$ cat src/rtl/seq_detect_param_pkg.sv
// rtl/seq_detect_param_pkg.sv - shared state enum, default constants and fill-width helper
package seq_detect_param_pkg;

  typedef enum logic [1:0] {
    EMPTY   = 2'd0,
    FILLING = 2'd1,
    FULL    = 2'd2
  } state_t;

  localparam int DEF_SYM_W   = 2;
  localparam int DEF_SEQ_LEN = 3;
  localparam logic [DEF_SEQ_LEN*DEF_SYM_W-1:0] DEF_PAT = 6'b00_10_11;

  function automatic int fill_w(input int seq_len);
    return $clog2(seq_len + 1);
  endfunction

endpackage

$ cat src/rtl/sym_history.sv
// rtl/sym_history.sv - SEQ_LEN-deep symbol shift register, newest symbol in the LS slot
module sym_history
  import seq_detect_param_pkg::*;
#(
  parameter int SYM_W   = DEF_SYM_W,
  parameter int SEQ_LEN = DEF_SEQ_LEN
) (
  input  logic                     clk,
  input  logic                     shift,
  input  logic                     flush,
  input  logic [SYM_W-1:0]         sym,
  output logic [SEQ_LEN*SYM_W-1:0] hist
);

  // flush wins over shift so a discarded symbol never lands in the history
  always_ff @(posedge clk) begin
    if (flush) begin
      hist <= '0;
    end else if (shift) begin
      hist <= {hist[(SEQ_LEN-1)*SYM_W-1:0], sym};
    end
  end

endmodule

$ cat src/rtl/seq_detect_param.sv
// rtl/seq_detect_param.sv - parameterised symbol-sequence detector with saturating match counter
module seq_detect_param
  import seq_detect_param_pkg::*;
#(
  parameter int                         SYM_W   = DEF_SYM_W,
  parameter int                         SEQ_LEN = DEF_SEQ_LEN,
  parameter logic [SEQ_LEN*SYM_W-1:0]   PAT_DEF = DEF_PAT,
  parameter bit                         MEALY   = 1'b1,
  parameter bit                         OVERLAP = 1'b1,
  parameter int                         CNT_W   = 8
) (
  input  logic                         clk,
  input  logic                         rst,
  input  logic [SYM_W-1:0]             sym_in,
  input  logic                         sym_valid,
  input  logic [SEQ_LEN*SYM_W-1:0]     pat_in,
  input  logic                         pat_load,
  input  logic                         cnt_clr,
  output logic                         z,
  output logic [fill_w(SEQ_LEN)-1:0]   fill,
  output logic [CNT_W-1:0]             match_cnt
);

  localparam int PW     = SEQ_LEN * SYM_W;
  localparam int FILL_W = fill_w(SEQ_LEN);

  state_t          state;
  logic [PW-1:0]   pat;
  logic [PW-1:0]   hist;
  logic            det;
  logic            z_q;
  logic            flush;
  logic            unused_oldest;

  sym_history #(
    .SYM_W   (SYM_W),
    .SEQ_LEN (SEQ_LEN)
  ) u_hist (
    .clk   (clk),
    .shift (sym_valid),
    .flush (flush),
    .sym   (sym_in),
    .hist  (hist)
  );

  // the oldest slot drops out as the incoming symbol completes the window
  assign unused_oldest = ^hist[PW-1 -: SYM_W];

  assign det = sym_valid && !rst && !pat_load
            && (fill >= FILL_W'(SEQ_LEN - 1))
            && ({hist[(SEQ_LEN-1)*SYM_W-1:0], sym_in} == pat);

  assign flush = rst || pat_load || (det && !OVERLAP);
  assign z     = MEALY ? det : z_q;

  always_ff @(posedge clk) begin
    if (rst) begin
      state <= EMPTY;
      fill  <= '0;
      pat   <= PAT_DEF;
      z_q   <= 1'b0;
    end else begin
      z_q <= det;
      if (pat_load) begin
        pat   <= pat_in;
        state <= EMPTY;
        fill  <= '0;
      end else if (sym_valid) begin
        if (det && !OVERLAP) begin
          state <= EMPTY;
          fill  <= '0;
        end else begin
          case (state)
            EMPTY, FILLING: begin
              fill  <= fill + FILL_W'(1);
              state <= (fill == FILL_W'(SEQ_LEN - 1)) ? FULL : FILLING;
            end
            default: ;
          endcase
        end
      end
    end
  end

  always_ff @(posedge clk) begin
    if (rst || cnt_clr) begin
      match_cnt <= '0;
    end else if (det && (match_cnt != '1)) begin
      match_cnt <= match_cnt + CNT_W'(1);
    end
  end

endmodule

$ cat config.mk
export PLATFORM = ihp-sg13g2
export DESIGN_NAME = seq_detect_param
export DESIGN_NICKNAME = d
export VERILOG_FILES = /design/src/rtl/seq_detect_param_pkg.sv /design/src/rtl/sym_history.sv /design/src/rtl/seq_detect_param.sv
export SDC_FILE = /design/constraint.sdc
export NUM_CORES = 1
export LEC_CHECK = 0
export BUFFER_PORTS_ARGS = -buffer_cell sg13g2_buf_2
export CAP_MARGIN = 10
export CORE_MARGIN = 25
export CORE_UTILIZATION = 45
export CTS_CLUSTER_SIZE = 5
export DETAILED_ROUTE_END_ITERATION = 16
export PLACE_DENSITY = 0.7
export SYNTH_ARGS = -nofsm -noshare
export SYNTH_HDL_FRONTEND = slang
export SYNTH_HIERARCHICAL = 1
export SYNTH_SLANG_ARGS = --single-unit
$ cat constraint.sdc
create_clock -name clk -period 1.2 [get_ports clk]
set_input_delay 0.06 -clock clk [delete_from_list [all_inputs] [get_ports clk]]
set_output_delay 0.06 -clock clk [all_outputs]
set_load 0.02 [all_outputs]
==> Word level (Yosys, flattened, before mapping) <==
Index checks and enable logic that the tools add are counted.
{ "totals": {"register_bits": 22, "input_bits": 13, "wordCells": 26} }
{ "classes": {"add_sub_neg": 2, "magnitude_cmp": 1, "n_eq_ne": 4, "n_mux": 1, "n_reduce_logical": 13} }
{ "op_table": {"columns": ["op", "n"], "rows": [
  ["$add 8x1->8 const B", 1],
  ["$ne 8x8->1 const B", 1],
  ["$eq 6x6->1", 1],
  ["$logic_and 1x1->1", 5],
  ["$reduce_or 2->1", 2],
  ["$add 2x1->2 const B", 1],
  ["$eq 2x1->1 const B", 1],
  ["$eq 2x2->1 const B", 1],
  ["$ge 2x2->1 const B", 1],
  ["$logic_not 1->1", 2],
  ["$logic_not 2->1", 1],
  ["$logic_or 1x1->1", 2],
  ["$mux 2", 1],
  ["$reduce_and 2->1", 1]
]} }

==> Depth between registers and ports, before layout <==
Gate-level depths: netlist of the first run.
{ "depth": {"ltp_word": 6, "mapped_depth": 7, "ltp_nobuf": 5} }

==> Hierarchy <==
The synthesis of the first run kept the hierarchy.
{ "modules_own_cells": {"columns": ["module", "n_inst", "cells_per_inst", "area_each_um2"], "rows": [
  ["seq_detect_param", 1, 94, 1649.3],
  ["sym_history", 1, 26, 477.2]
]} }

==> Least setup slack after synthesis of the first run <==
OpenSTA, ideal clock, no wires.
{ "synth_path": {"path_type": "reg-to-reg", "startpoint": "reg fill[1]", "endpoint": "reg match_cnt[5]", "t_arrival_ns": 0.941, "required_ns": 1.061, "slack_ns": 0.120, "path_stages_with_launch": 6, "synth_period_minus_slack_ns": 1.080, "path_cell_list": "dfrbpq_1 nand2_1 or4_2 nor3_2 nand2_1 a221oi_1"} }
{ "synth_between": {"elab_chain_cells": 4} }
{ "synth_rtl": {"columns": ["element", "line_no", "text"], "rows": [
  ["start: declaration", "seq_detect_param.sv:20", "output logic [fill_w(SEQ_LEN)-1:0] fill,"],
  ["start signal: assignment", "seq_detect_param.sv:75", "fill <= fill + FILL_W'(1);"],
  ["$ge 2x2->1", "seq_detect_param.sv:50", "&& (fill >= FILL_W'(SEQ_LEN - 1))"],
  ["$logic_and 1x1->1", "seq_detect_param.sv:50", null],
  ["$logic_and 1x1->1", "seq_detect_param.sv:51", "&& ({hist[(SEQ_LEN-1)*SYM_W-1:0], sym_in} == pat);"],
  ["$logic_and 1x1->1", "seq_detect_param.sv:88", "end else if (det && (match_cnt != '1)) begin"],
  ["end signal: assignment", "seq_detect_param.sv:89", "match_cnt <= match_cnt + CNT_W'(1);"],
  ["end: declaration", "seq_detect_param.sv:21", "output logic [CNT_W-1:0] match_cnt"]
]} }
Every way passes these cells.
A chain may end at the register's enable or synchronous reset.

==> Worst setup path after layout of the first run <==
{ "layout_path": {"startpoint": "reg fill[1]", "endpoint": "out z"} }
{ "layout_between": {"elab_chain_cells": 3} }
{ "layout_rtl": {"columns": ["element", "line_no", "text"], "rows": [
  ["$ge 2x2->1", "seq_detect_param.sv:50", null],
  ["$logic_and 1x1->1", "seq_detect_param.sv:50", null],
  ["$logic_and 1x1->1", "seq_detect_param.sv:51", null],
  ["end: declaration", "seq_detect_param.sv:19", "output logic z,"]
]} }
Every way passes these cells.

==> results of run 1 <==
==> report_power, final <==
part	switching (mW)	internal [mW]	total, mW
combinational	0.0376	0.0391	0.0767
clock	0.156	0.0907	0.247
sequential	0.00718	0.948	0.955
total	0.201	1.08	1.28
==> layer usage <==
metal   up-vias  share of wire (%)  track usage, %
Metal2      361                 53            9.13
Metal5        -                  0               0
Metal3        6                 46            5.67
Metal4        0               0.96               0
Metal1      476                  -               -
==> what timing repair did <==
| item | in CTS | in global routing |
|---|---|---|
| setup buffers | 0 | 1 |
| setup endpoints to repair | 0 | 2 |
| resized for setup | 0 | 1 |
==> cell type report <==
type / count / area (um2)
clock inverters: 3 / 16.3
multi-input cells: 81 / 820
inverters: 4 / 21.8
fillers: 250 / 1870
flip-flops and latches: 21 / 1030
clock buffers: 5 / 45.4
repair buffers: 31 / 267
tie cells: 21 / 152
==> through the flow <==
step           utilization [%]  cell area [um2]  setup WS (ps)
3_5_place_dp              54.0             2280           95.8
3_3_place_gp              54.0             2280            107
5_1_grt                   55.7             2350           16.3
6_report                  55.7             2350            104
2_1_floorplan                -             2120            120
4_1_cts                   55.5             2340           17.3
==> final timing paths <==
check                                from            to  slack, ps  depth (start not counted)
worst min register to register   state[1]      state[1]        310                          2
worst max-delay path              fill[1]             z        100                          4
worst max register to register    fill[1]  match_cnt[5]        110                          5
worst min-delay path            pat_in[5]        pat[5]         20                          3
==> flip-flops by register name, indices dropped and copies added, names as in the netlist <==
register	flops
state	1
u_hist/hist	4
match_cnt	8
pat	6
fill	2
==> tightest hold or removal path, stage by stage <==
cell and delay [ps]:
buf_2 60, nand2_1 30, a21oi_1 50
==> reports/metrics.cfg, run 1 <==
[drt]
drt_iter0_markers=81
post-route-drc-count=0
wire_per_inst_um=20.1
dr.pass1.iters=3
wl_metal3_um=1530
viasPerCell=5.08
ant_nets=0
drt-metal2-wl_um=1760
num_vias=843
routed_wl_um=3330
route.metal4.wl_um=32

[timing]
drv_fanout=0
finalSetupTns_ps=0
worst_pin_slew_ps=205
relSlewSlack_pct=91.8
finalHoldViolations=0
setup_viol=0
timing.hold.ws_ps=19.1
slew_viol_final=0
fin_crit_sh_pct=91.4
fin_crit_ps=1100
rsz0062_at_grt=false
max_clock_freq_mhz=912
fin_worst_skew_ps=2.19

[logic_synthesis]
yosysWarnings=4
syn_area_per_cell_um2=17.7
netlist_area_mm2=0.00198
netlist_instances=112

[finish]
layout-drive-gt1-share_pct=21.1
layout_commonest_cell=buf_2
nets=178
area_growth_pct=19.0
final_cells=166
antenna_cells=0
final_cell_mix=buf_2 (28), tiehi (21), dfrbpq_1 (20)

[clock_tree]
cts_tree=done
cts-hold-fix-buffers=0
htree_levels=2
clockBufferDepth=2
worstSkewPairLatency_ps=210
path_clk_slew_ps=60
cts-buffers-inserted=5
cts_root_buf=buf_2
cts.sinks=21

[critical_path]
worstSetupPathType=reg2out
path_buf_inv=1
slowest_stage=or4_2
critical_path.top_delay_family=simple AND/OR/NAND/NOR gates
required_ps=1140
crit_path_end_kind=primary output
worstPathCellList=nand2_1, or4_2, nor2_2, buf_2
cp-start-kind=register
cpPeakStageDelay_ps=310
crit_path_max_fanout=5
crit_arrival_ps=1040

[grt]
grt_max_degree=9
grt_usage_pct=3.60
grt_overflow=0
antenna_found_initial=0
grt_pass1_wl_um=5290
grt_pass1_vias=831

[floorplanning]
taps=0
die_height_um=116
dieArea_mm2=0.0135
start_util_pct=46.8
core_mm2=0.00423
rows=17
die_w_um=116
ioPinCount=24

[power_and_ir_drop]
total_leakage_power_nw=123
peakVddDrop_uv=5620
power.density_mw_per_mm2=543
p_total_mw=1.28

[placement]
dpl.cell_count=157
hpwl_um=2640
port_buffers=23
gp_congestion=0.486

[outcome]
status=finished, final reports clean

[job]
max_cap_violations=0

[worst_hold_path]
hp-class=in2reg

(Power assumes the default switching activity.)
==> run 2: changes to the inputs <==
CORE_UTILIZATION = 47   (was 45)
CTS_CLUSTER_DIAMETER = 30   (was default)
PLACE_DENSITY = 0.72   (was 0.7)
==> reports/metrics.cfg, run 2 (synthesized netlist as in run 1, its figures left out) <==
[critical_path]
critical_path.top_delay_family=simple AND/OR/NAND/NOR gates  ; unchanged
worstPathCellList=xor2_1, or4_2, nor3_2, nand2_1, a221oi_1  ; was nand2_1, or4_2, nor2_2, buf_2
crit_arrival_ps=1170  ; was 1040 ps
required_ps=1250  ; was 1140 ps
reg2reg_depth=5  ; unchanged
cpPeakStageDelay_ps=290  ; was 310 ps
crit_cells=5  ; was 4
slowest_stage=or4_2  ; unchanged
cp-start-kind=register  ; unchanged
path_buf_inv=0  ; was 1
crit_path_max_fanout=5  ; unchanged
reg2reg_to=match_cnt[5]  ; unchanged
reg2reg_from=u_hist/hist[1]  ; was fill[1]
crit_path_end_kind=register  ; was primary output
worstSetupPathType=reg2reg  ; was reg2out
reg2reg_slack_ps=80  ; was 110 ps

[placement]
hpwl_um=2640  ; about the same
port_buffers=23  ; unchanged
gp_congestion=0.518  ; was 0.486
preCtsSetupSlack_ps=80.6  ; was 95.8 ps
placed_area_mm2=0.00228  ; about the same

[grt]
grt_usage_pct=3.85  ; was 3.60%
grt_pass1_vias=910  ; was 831
grt_pass1_wl_um=5350  ; was 5290 um
antenna_found_initial=0  ; unchanged
grt_max_degree=9  ; unchanged
grt_overflow=0  ; unchanged

[floorplanning]
die_w_um=115  ; was 116 um
start_util_pct=50.8  ; was 46.8%
ioPinCount=24  ; unchanged
rows=16  ; was 17
die_height_um=115  ; was 116 um
taps=0  ; unchanged
dieArea_mm2=0.0132  ; was 0.0135 mm2
core_mm2=0.00389  ; was 0.00423 mm2

[clock_tree]
cts-buffers-inserted=5  ; unchanged
cts_tree=done  ; unchanged
cts_root_buf=buf_2  ; unchanged
cts.sinks=21  ; unchanged
path_clk_slew_ps=60  ; about the same
worstSkewPairLatency_ps=200  ; was 210 ps
cts-hold-fix-buffers=0  ; unchanged
clockBufferDepth=2  ; unchanged
htree_levels=2  ; unchanged

[finish]
area_growth_pct=21.7  ; was 19.0%
final_cell_mix=buf_2 (28), tiehi (21), dfrbpq_1 (19)  ; was buf_2 (28), tiehi (21), dfrbpq_1 (20)
postLayoutCellArea_mm2=0.00241  ; was 0.00235 mm2
layout-drive-gt1-share_pct=21.6  ; was 21.1%
largest_reg_flops=8  ; unchanged
reg_top3=match_cnt: 8 flops, pat: 6 flops, u_hist/hist: 4 flops  ; unchanged
layout_commonest_cell=buf_2  ; unchanged
multiInputGateArea_um2=820  ; unchanged
fillerInstances=210  ; was 250
antenna_cells=0  ; unchanged
max_flop_register=match_cnt  ; unchanged
regArea_mm2=0.00103  ; about the same
nets=183  ; was 178

[timing]
fin_crit_ps=1120  ; was 1100 ps
drv_fanout=0  ; unchanged
rsz0062_at_grt=true  ; was false
fin_worst_skew_ps=4.87  ; was 2.19 ps
slew_viol_final=0  ; unchanged
relSlewSlack_pct=90.6  ; was 91.8%
max_clock_freq_mhz=891  ; was 912 MHz
finalHoldViolations=0  ; unchanged
worst_pin_slew_ps=236  ; was 205 ps
timing.final.ws_setup_ps=77.4  ; was 104 ps
timing.hold.ws_ps=26.7  ; was 19.1 ps
setup_viol=0  ; unchanged
fin_crit_sh_pct=93.5  ; was 91.4%

[drt]
num_vias=866  ; was 843
route.metal4.wl_um=91  ; was 32 um
post-route-drc-count=0  ; unchanged
drt_iter0_markers=46  ; was 81
dr.pass1.iters=4  ; was 3
viasPerCell=5.06  ; was 5.08
routed_wl_um=3410  ; was 3330 um
wl_metal3_um=1490  ; was 1530 um
ant_nets=0  ; unchanged
wire_per_inst_um=20.0  ; was 20.1 um
highest_layer=Metal4  ; unchanged
drt-metal2-wl_um=1830  ; was 1760 um

[outcome]
status=finished, final reports clean  ; unchanged

[power_and_ir_drop]
power.density_mw_per_mm2=532  ; was 543 mW/mm2
total_leakage_power_nw=103  ; was 123 nW
peakVddDrop_uv=6280  ; was 5620 uV

[job]
max_cap_violations=0  ; unchanged

[worst_hold_path]
min-delay-start=pat_in[5]  ; unchanged
whs_path_depth=3  ; unchanged
hp-class=in2reg  ; unchanged
whs_endpoint=pat[5]  ; unchanged

[run 2: timing repair]
action,4_1_cts,5_1_grt
setup endpoints to repair,0,4
gates resized for setup,0,4
setup buffers,0,7
[run 2: area by class of cell]
cell class                      instances  share of cell area (%)
Timing Repair Buffer                   36                    13.3
Tie cell                               21                    6.33
Multi-Input combinational cell         81                    34.1
Clock buffer                            5                    1.88
Sequential cell                        21                    42.9
Clock inverter                          3                   0.678
Inverter                                4                   0.904
[run 2: report_power, final]
| group | internal [mW] | switching, mW |
|---|---|---|
| clock | 0.0908 | 0.153 |
| combinational | 0.0412 | 0.0388 |
| sequential | 0.949 | 0.00729 |
| total | 1.08 | 0.199 |
[run 2: metrics by stage]
stage / cells / utilization, % / setup TNS [ps] / power, mW
after floorplan: 131 / - / 0 / 1.03
after global placement: 156 / 58.5 / 0 / 1.05
after detailed placement: 156 / 58.5 / 0 / 1.05
after CTS: 164 / 60.1 / 0 / 1.28
after global routing: 171 / 61.9 / -50.4 / 1.32
final: 171 / 61.9 / 0 / 1.28
[run 2: worst max-delay path by stage]
| stage | endpoint | slack [ps] | start |
|---|---|---|---|
| 2_1_floorplan | match_cnt[5] | 120 | fill[1] |
| 3_3_place_gp | match_cnt[5] | 130 | pat[4] |
| 3_5_place_dp | match_cnt[5] | 80 | pat[4] |
| 4_1_cts | z | 30 | pat[4] |
| 5_1_grt | z | -30 | pat[3] |
| 6_report | match_cnt[5] | 80 | u_hist/hist[1] |
[run 2: worst min-delay path, delay by kind of cell]
family | cells | cell delay (ps)
AND/OR/NAND/NOR | 1 | 30
buffers and inverters | 1 | 60
AO/OA/AOI/OAI | 1 | 50
[run 2: metal layers]
| metal | GRT usage (%) | up-vias |
|---|---|---|
| Metal1 | - | 485 |
| Metal2 | 9.55 | 367 |
| Metal3 | 6.22 | 14 |
| Metal4 | 0 | 0 |
| Metal5 | 0 | - |
==> run 3: changes to the inputs <==
clock period = 1.43 ns   (was 1.2 ns; I/O delays follow)
==> reports/metrics.cfg, run 3 (synthesized netlist as in run 1, its figures left out) <==
[outcome]
status=finished, final reports clean  ; unchanged

[finish]
final_cells=160  ; was 171
nets=172  ; was 183
reg_top3=match_cnt: 8 flops, pat: 6 flops, u_hist/hist: 4 flops  ; unchanged
fillerInstances=218  ; was 210
largest_reg_flops=8  ; unchanged
final_util_pct=59.3  ; was 61.9%
multiInputGateArea_um2=820  ; unchanged
regArea_mm2=0.00103  ; about the same
area_growth_pct=16.7  ; was 21.7%
layout_commonest_cell=buf_2  ; unchanged
antenna_cells=0  ; unchanged
layout-drive-gt1-share_pct=21.3  ; was 21.6%
max_flop_register=match_cnt  ; unchanged
final_cell_mix=buf_2 (28), dfrbpq_1 (21), tiehi (21)  ; was buf_2 (28), tiehi (21), dfrbpq_1 (19)

[placement]
dpl.cell_count=152  ; was 156
port_buffers=23  ; unchanged
gp_congestion=0.518  ; about the same
hpwl_um=2630  ; was 2640 um
preCtsSetupSlack_ps=219  ; was 80.6 ps

[timing]
finalHoldViolations=0  ; unchanged
rsz0062_at_grt=false  ; was true
relSlewSlack_pct=87.0  ; was 90.6%
timing.hold.ws_ps=34.4  ; was 26.7 ps
timing.final.ws_setup_ps=188  ; was 77.4 ps
drv_fanout=0  ; unchanged
slew_viol_final=0  ; unchanged
fin_worst_skew_ps=7.72  ; was 4.87 ps
finalSetupTns_ps=0  ; unchanged
worst_pin_slew_ps=326  ; was 236 ps
fin_crit_sh_pct=86.9
max_clock_freq_mhz=805
setup_viol=0  ; unchanged
fin_crit_ps=1240

[clock_tree]
cts.sinks=21  ; unchanged
cts_resized=0  ; unchanged
worstSkewPairLatency_ps=200  ; about the same
htree_levels=2  ; unchanged
cts_root_buf=buf_2  ; unchanged
cts-buffers-inserted=5  ; unchanged
post-cts-setup-buffers=0  ; unchanged
cts-hold-fix-buffers=0  ; unchanged
cts_tree=done  ; unchanged
path_clk_slew_ps=70  ; was 60 ps
clockBufferDepth=2  ; unchanged

[drt]
drt_iter0_markers=34  ; was 46
wire_per_inst_um=20.2  ; was 20.0 um
num_vias=826  ; was 866
post-route-drc-count=0  ; unchanged
ant_nets=0  ; unchanged
dr.pass1.iters=4  ; unchanged
viasPerCell=5.16  ; was 5.06
routed_wl_um=3240  ; was 3410 um

[critical_path]
crit_path_max_fanout=6  ; was 5
worstSetupPathType=reg2out  ; was reg2reg
reg2reg_depth=5  ; unchanged
crit_arrival_ps=1170  ; about the same
crit_path_end_kind=primary output  ; was register
cp-start-kind=register  ; unchanged
required_ps=1360  ; was 1250 ps

[grt]
grt_max_degree=9  ; unchanged
antenna_found_initial=0  ; unchanged
grt_overflow=0  ; unchanged
grt_pass1_wl_um=5020  ; was 5350 um
grt_usage_pct=3.61  ; was 3.85%
grt_pass1_vias=820  ; was 910

[power_and_ir_drop]
switching_share_pct=15.1  ; was 15.6%
power_frac_comb_pct=5.9  ; was 6.2%
clock_power_share_pct=18.8  ; was 19.1%
total_leakage_power_nw=106  ; was 103 nW
power_frac_seq_pct=75.4  ; was 74.7%
power.density_mw_per_mm2=461  ; was 532 mW/mm2
p_int_uw=903  ; was 1.08 mW
p_switching_uw=161  ; was 199 uW
peakVddDrop_uv=4140  ; was 6280 uV

[floorplanning]
ioPinCount=24  ; unchanged
start_util_pct=50.8  ; unchanged
taps=0  ; unchanged
die_w_um=115  ; unchanged
dieArea_mm2=0.0132  ; unchanged
core_mm2=0.00389  ; unchanged
rows=16  ; unchanged
die_height_um=115  ; unchanged

[worst_hold_path]
hp-class=in2reg  ; unchanged
whs_path_depth=2  ; was 3

[job]
max_cap_violations=0  ; unchanged

run 3: area by class of cell:
cell class | count | area share, %
Clock buffer | 5 | 1.97
Clock inverter | 3 | 0.708
Sequential cell | 21 | 44.6
Timing Repair Buffer | 25 | 9.67
Multi-Input combinational cell | 81 | 35.5
Tie cell | 21 | 6.60
Inverter | 4 | 0.943
run 3: path summary, 6_finish.rpt:
check | start | to | slack, ps
max | pat[1] | z | 190
min | rst | pat[4] | 30
max reg2reg | pat[1] | match_cnt[5] | 230
min reg2reg | pat[5] | pat[5] | 320
run 3: metal layers:
metal	wire, um	GRT usage (%)	part of all wire [%]	up-vias
Metal3	1440	5.74	44	12
Metal5	0	0	0	-
Metal2	1760	9.11	54	351
Metal4	34	0	1.1	0
Metal1	-	-	-	463
run 3: per-stage QoR:
step / cell area [um2] / total power [mW]
finish: 2310 / 1.06
global route: 2310 / 1.10
CTS: 2310 / 1.07
detailed placement: 2250 / 0.878
global placement: 2250 / 0.876
floorplan: 2120 / 0.864
run 3: power by group through the flow:
stage	sequential, mW	clock [mW]	combinational, mW
floorplan	0.815	0	0.0492
global placement	0.815	0	0.0603
detailed placement	0.816	0	0.0616
CTS	0.801	0.210	0.0619
global route	0.800	0.231	0.0701
finish	0.802	0.200	0.0623
run 3: worst max-delay path, cell delays in order, from the launching register on:
cell and delay, ps:
dfrbpq_1 210, xnor2_1 110, nand4_1 300, nor2_2 200, buf_2 150
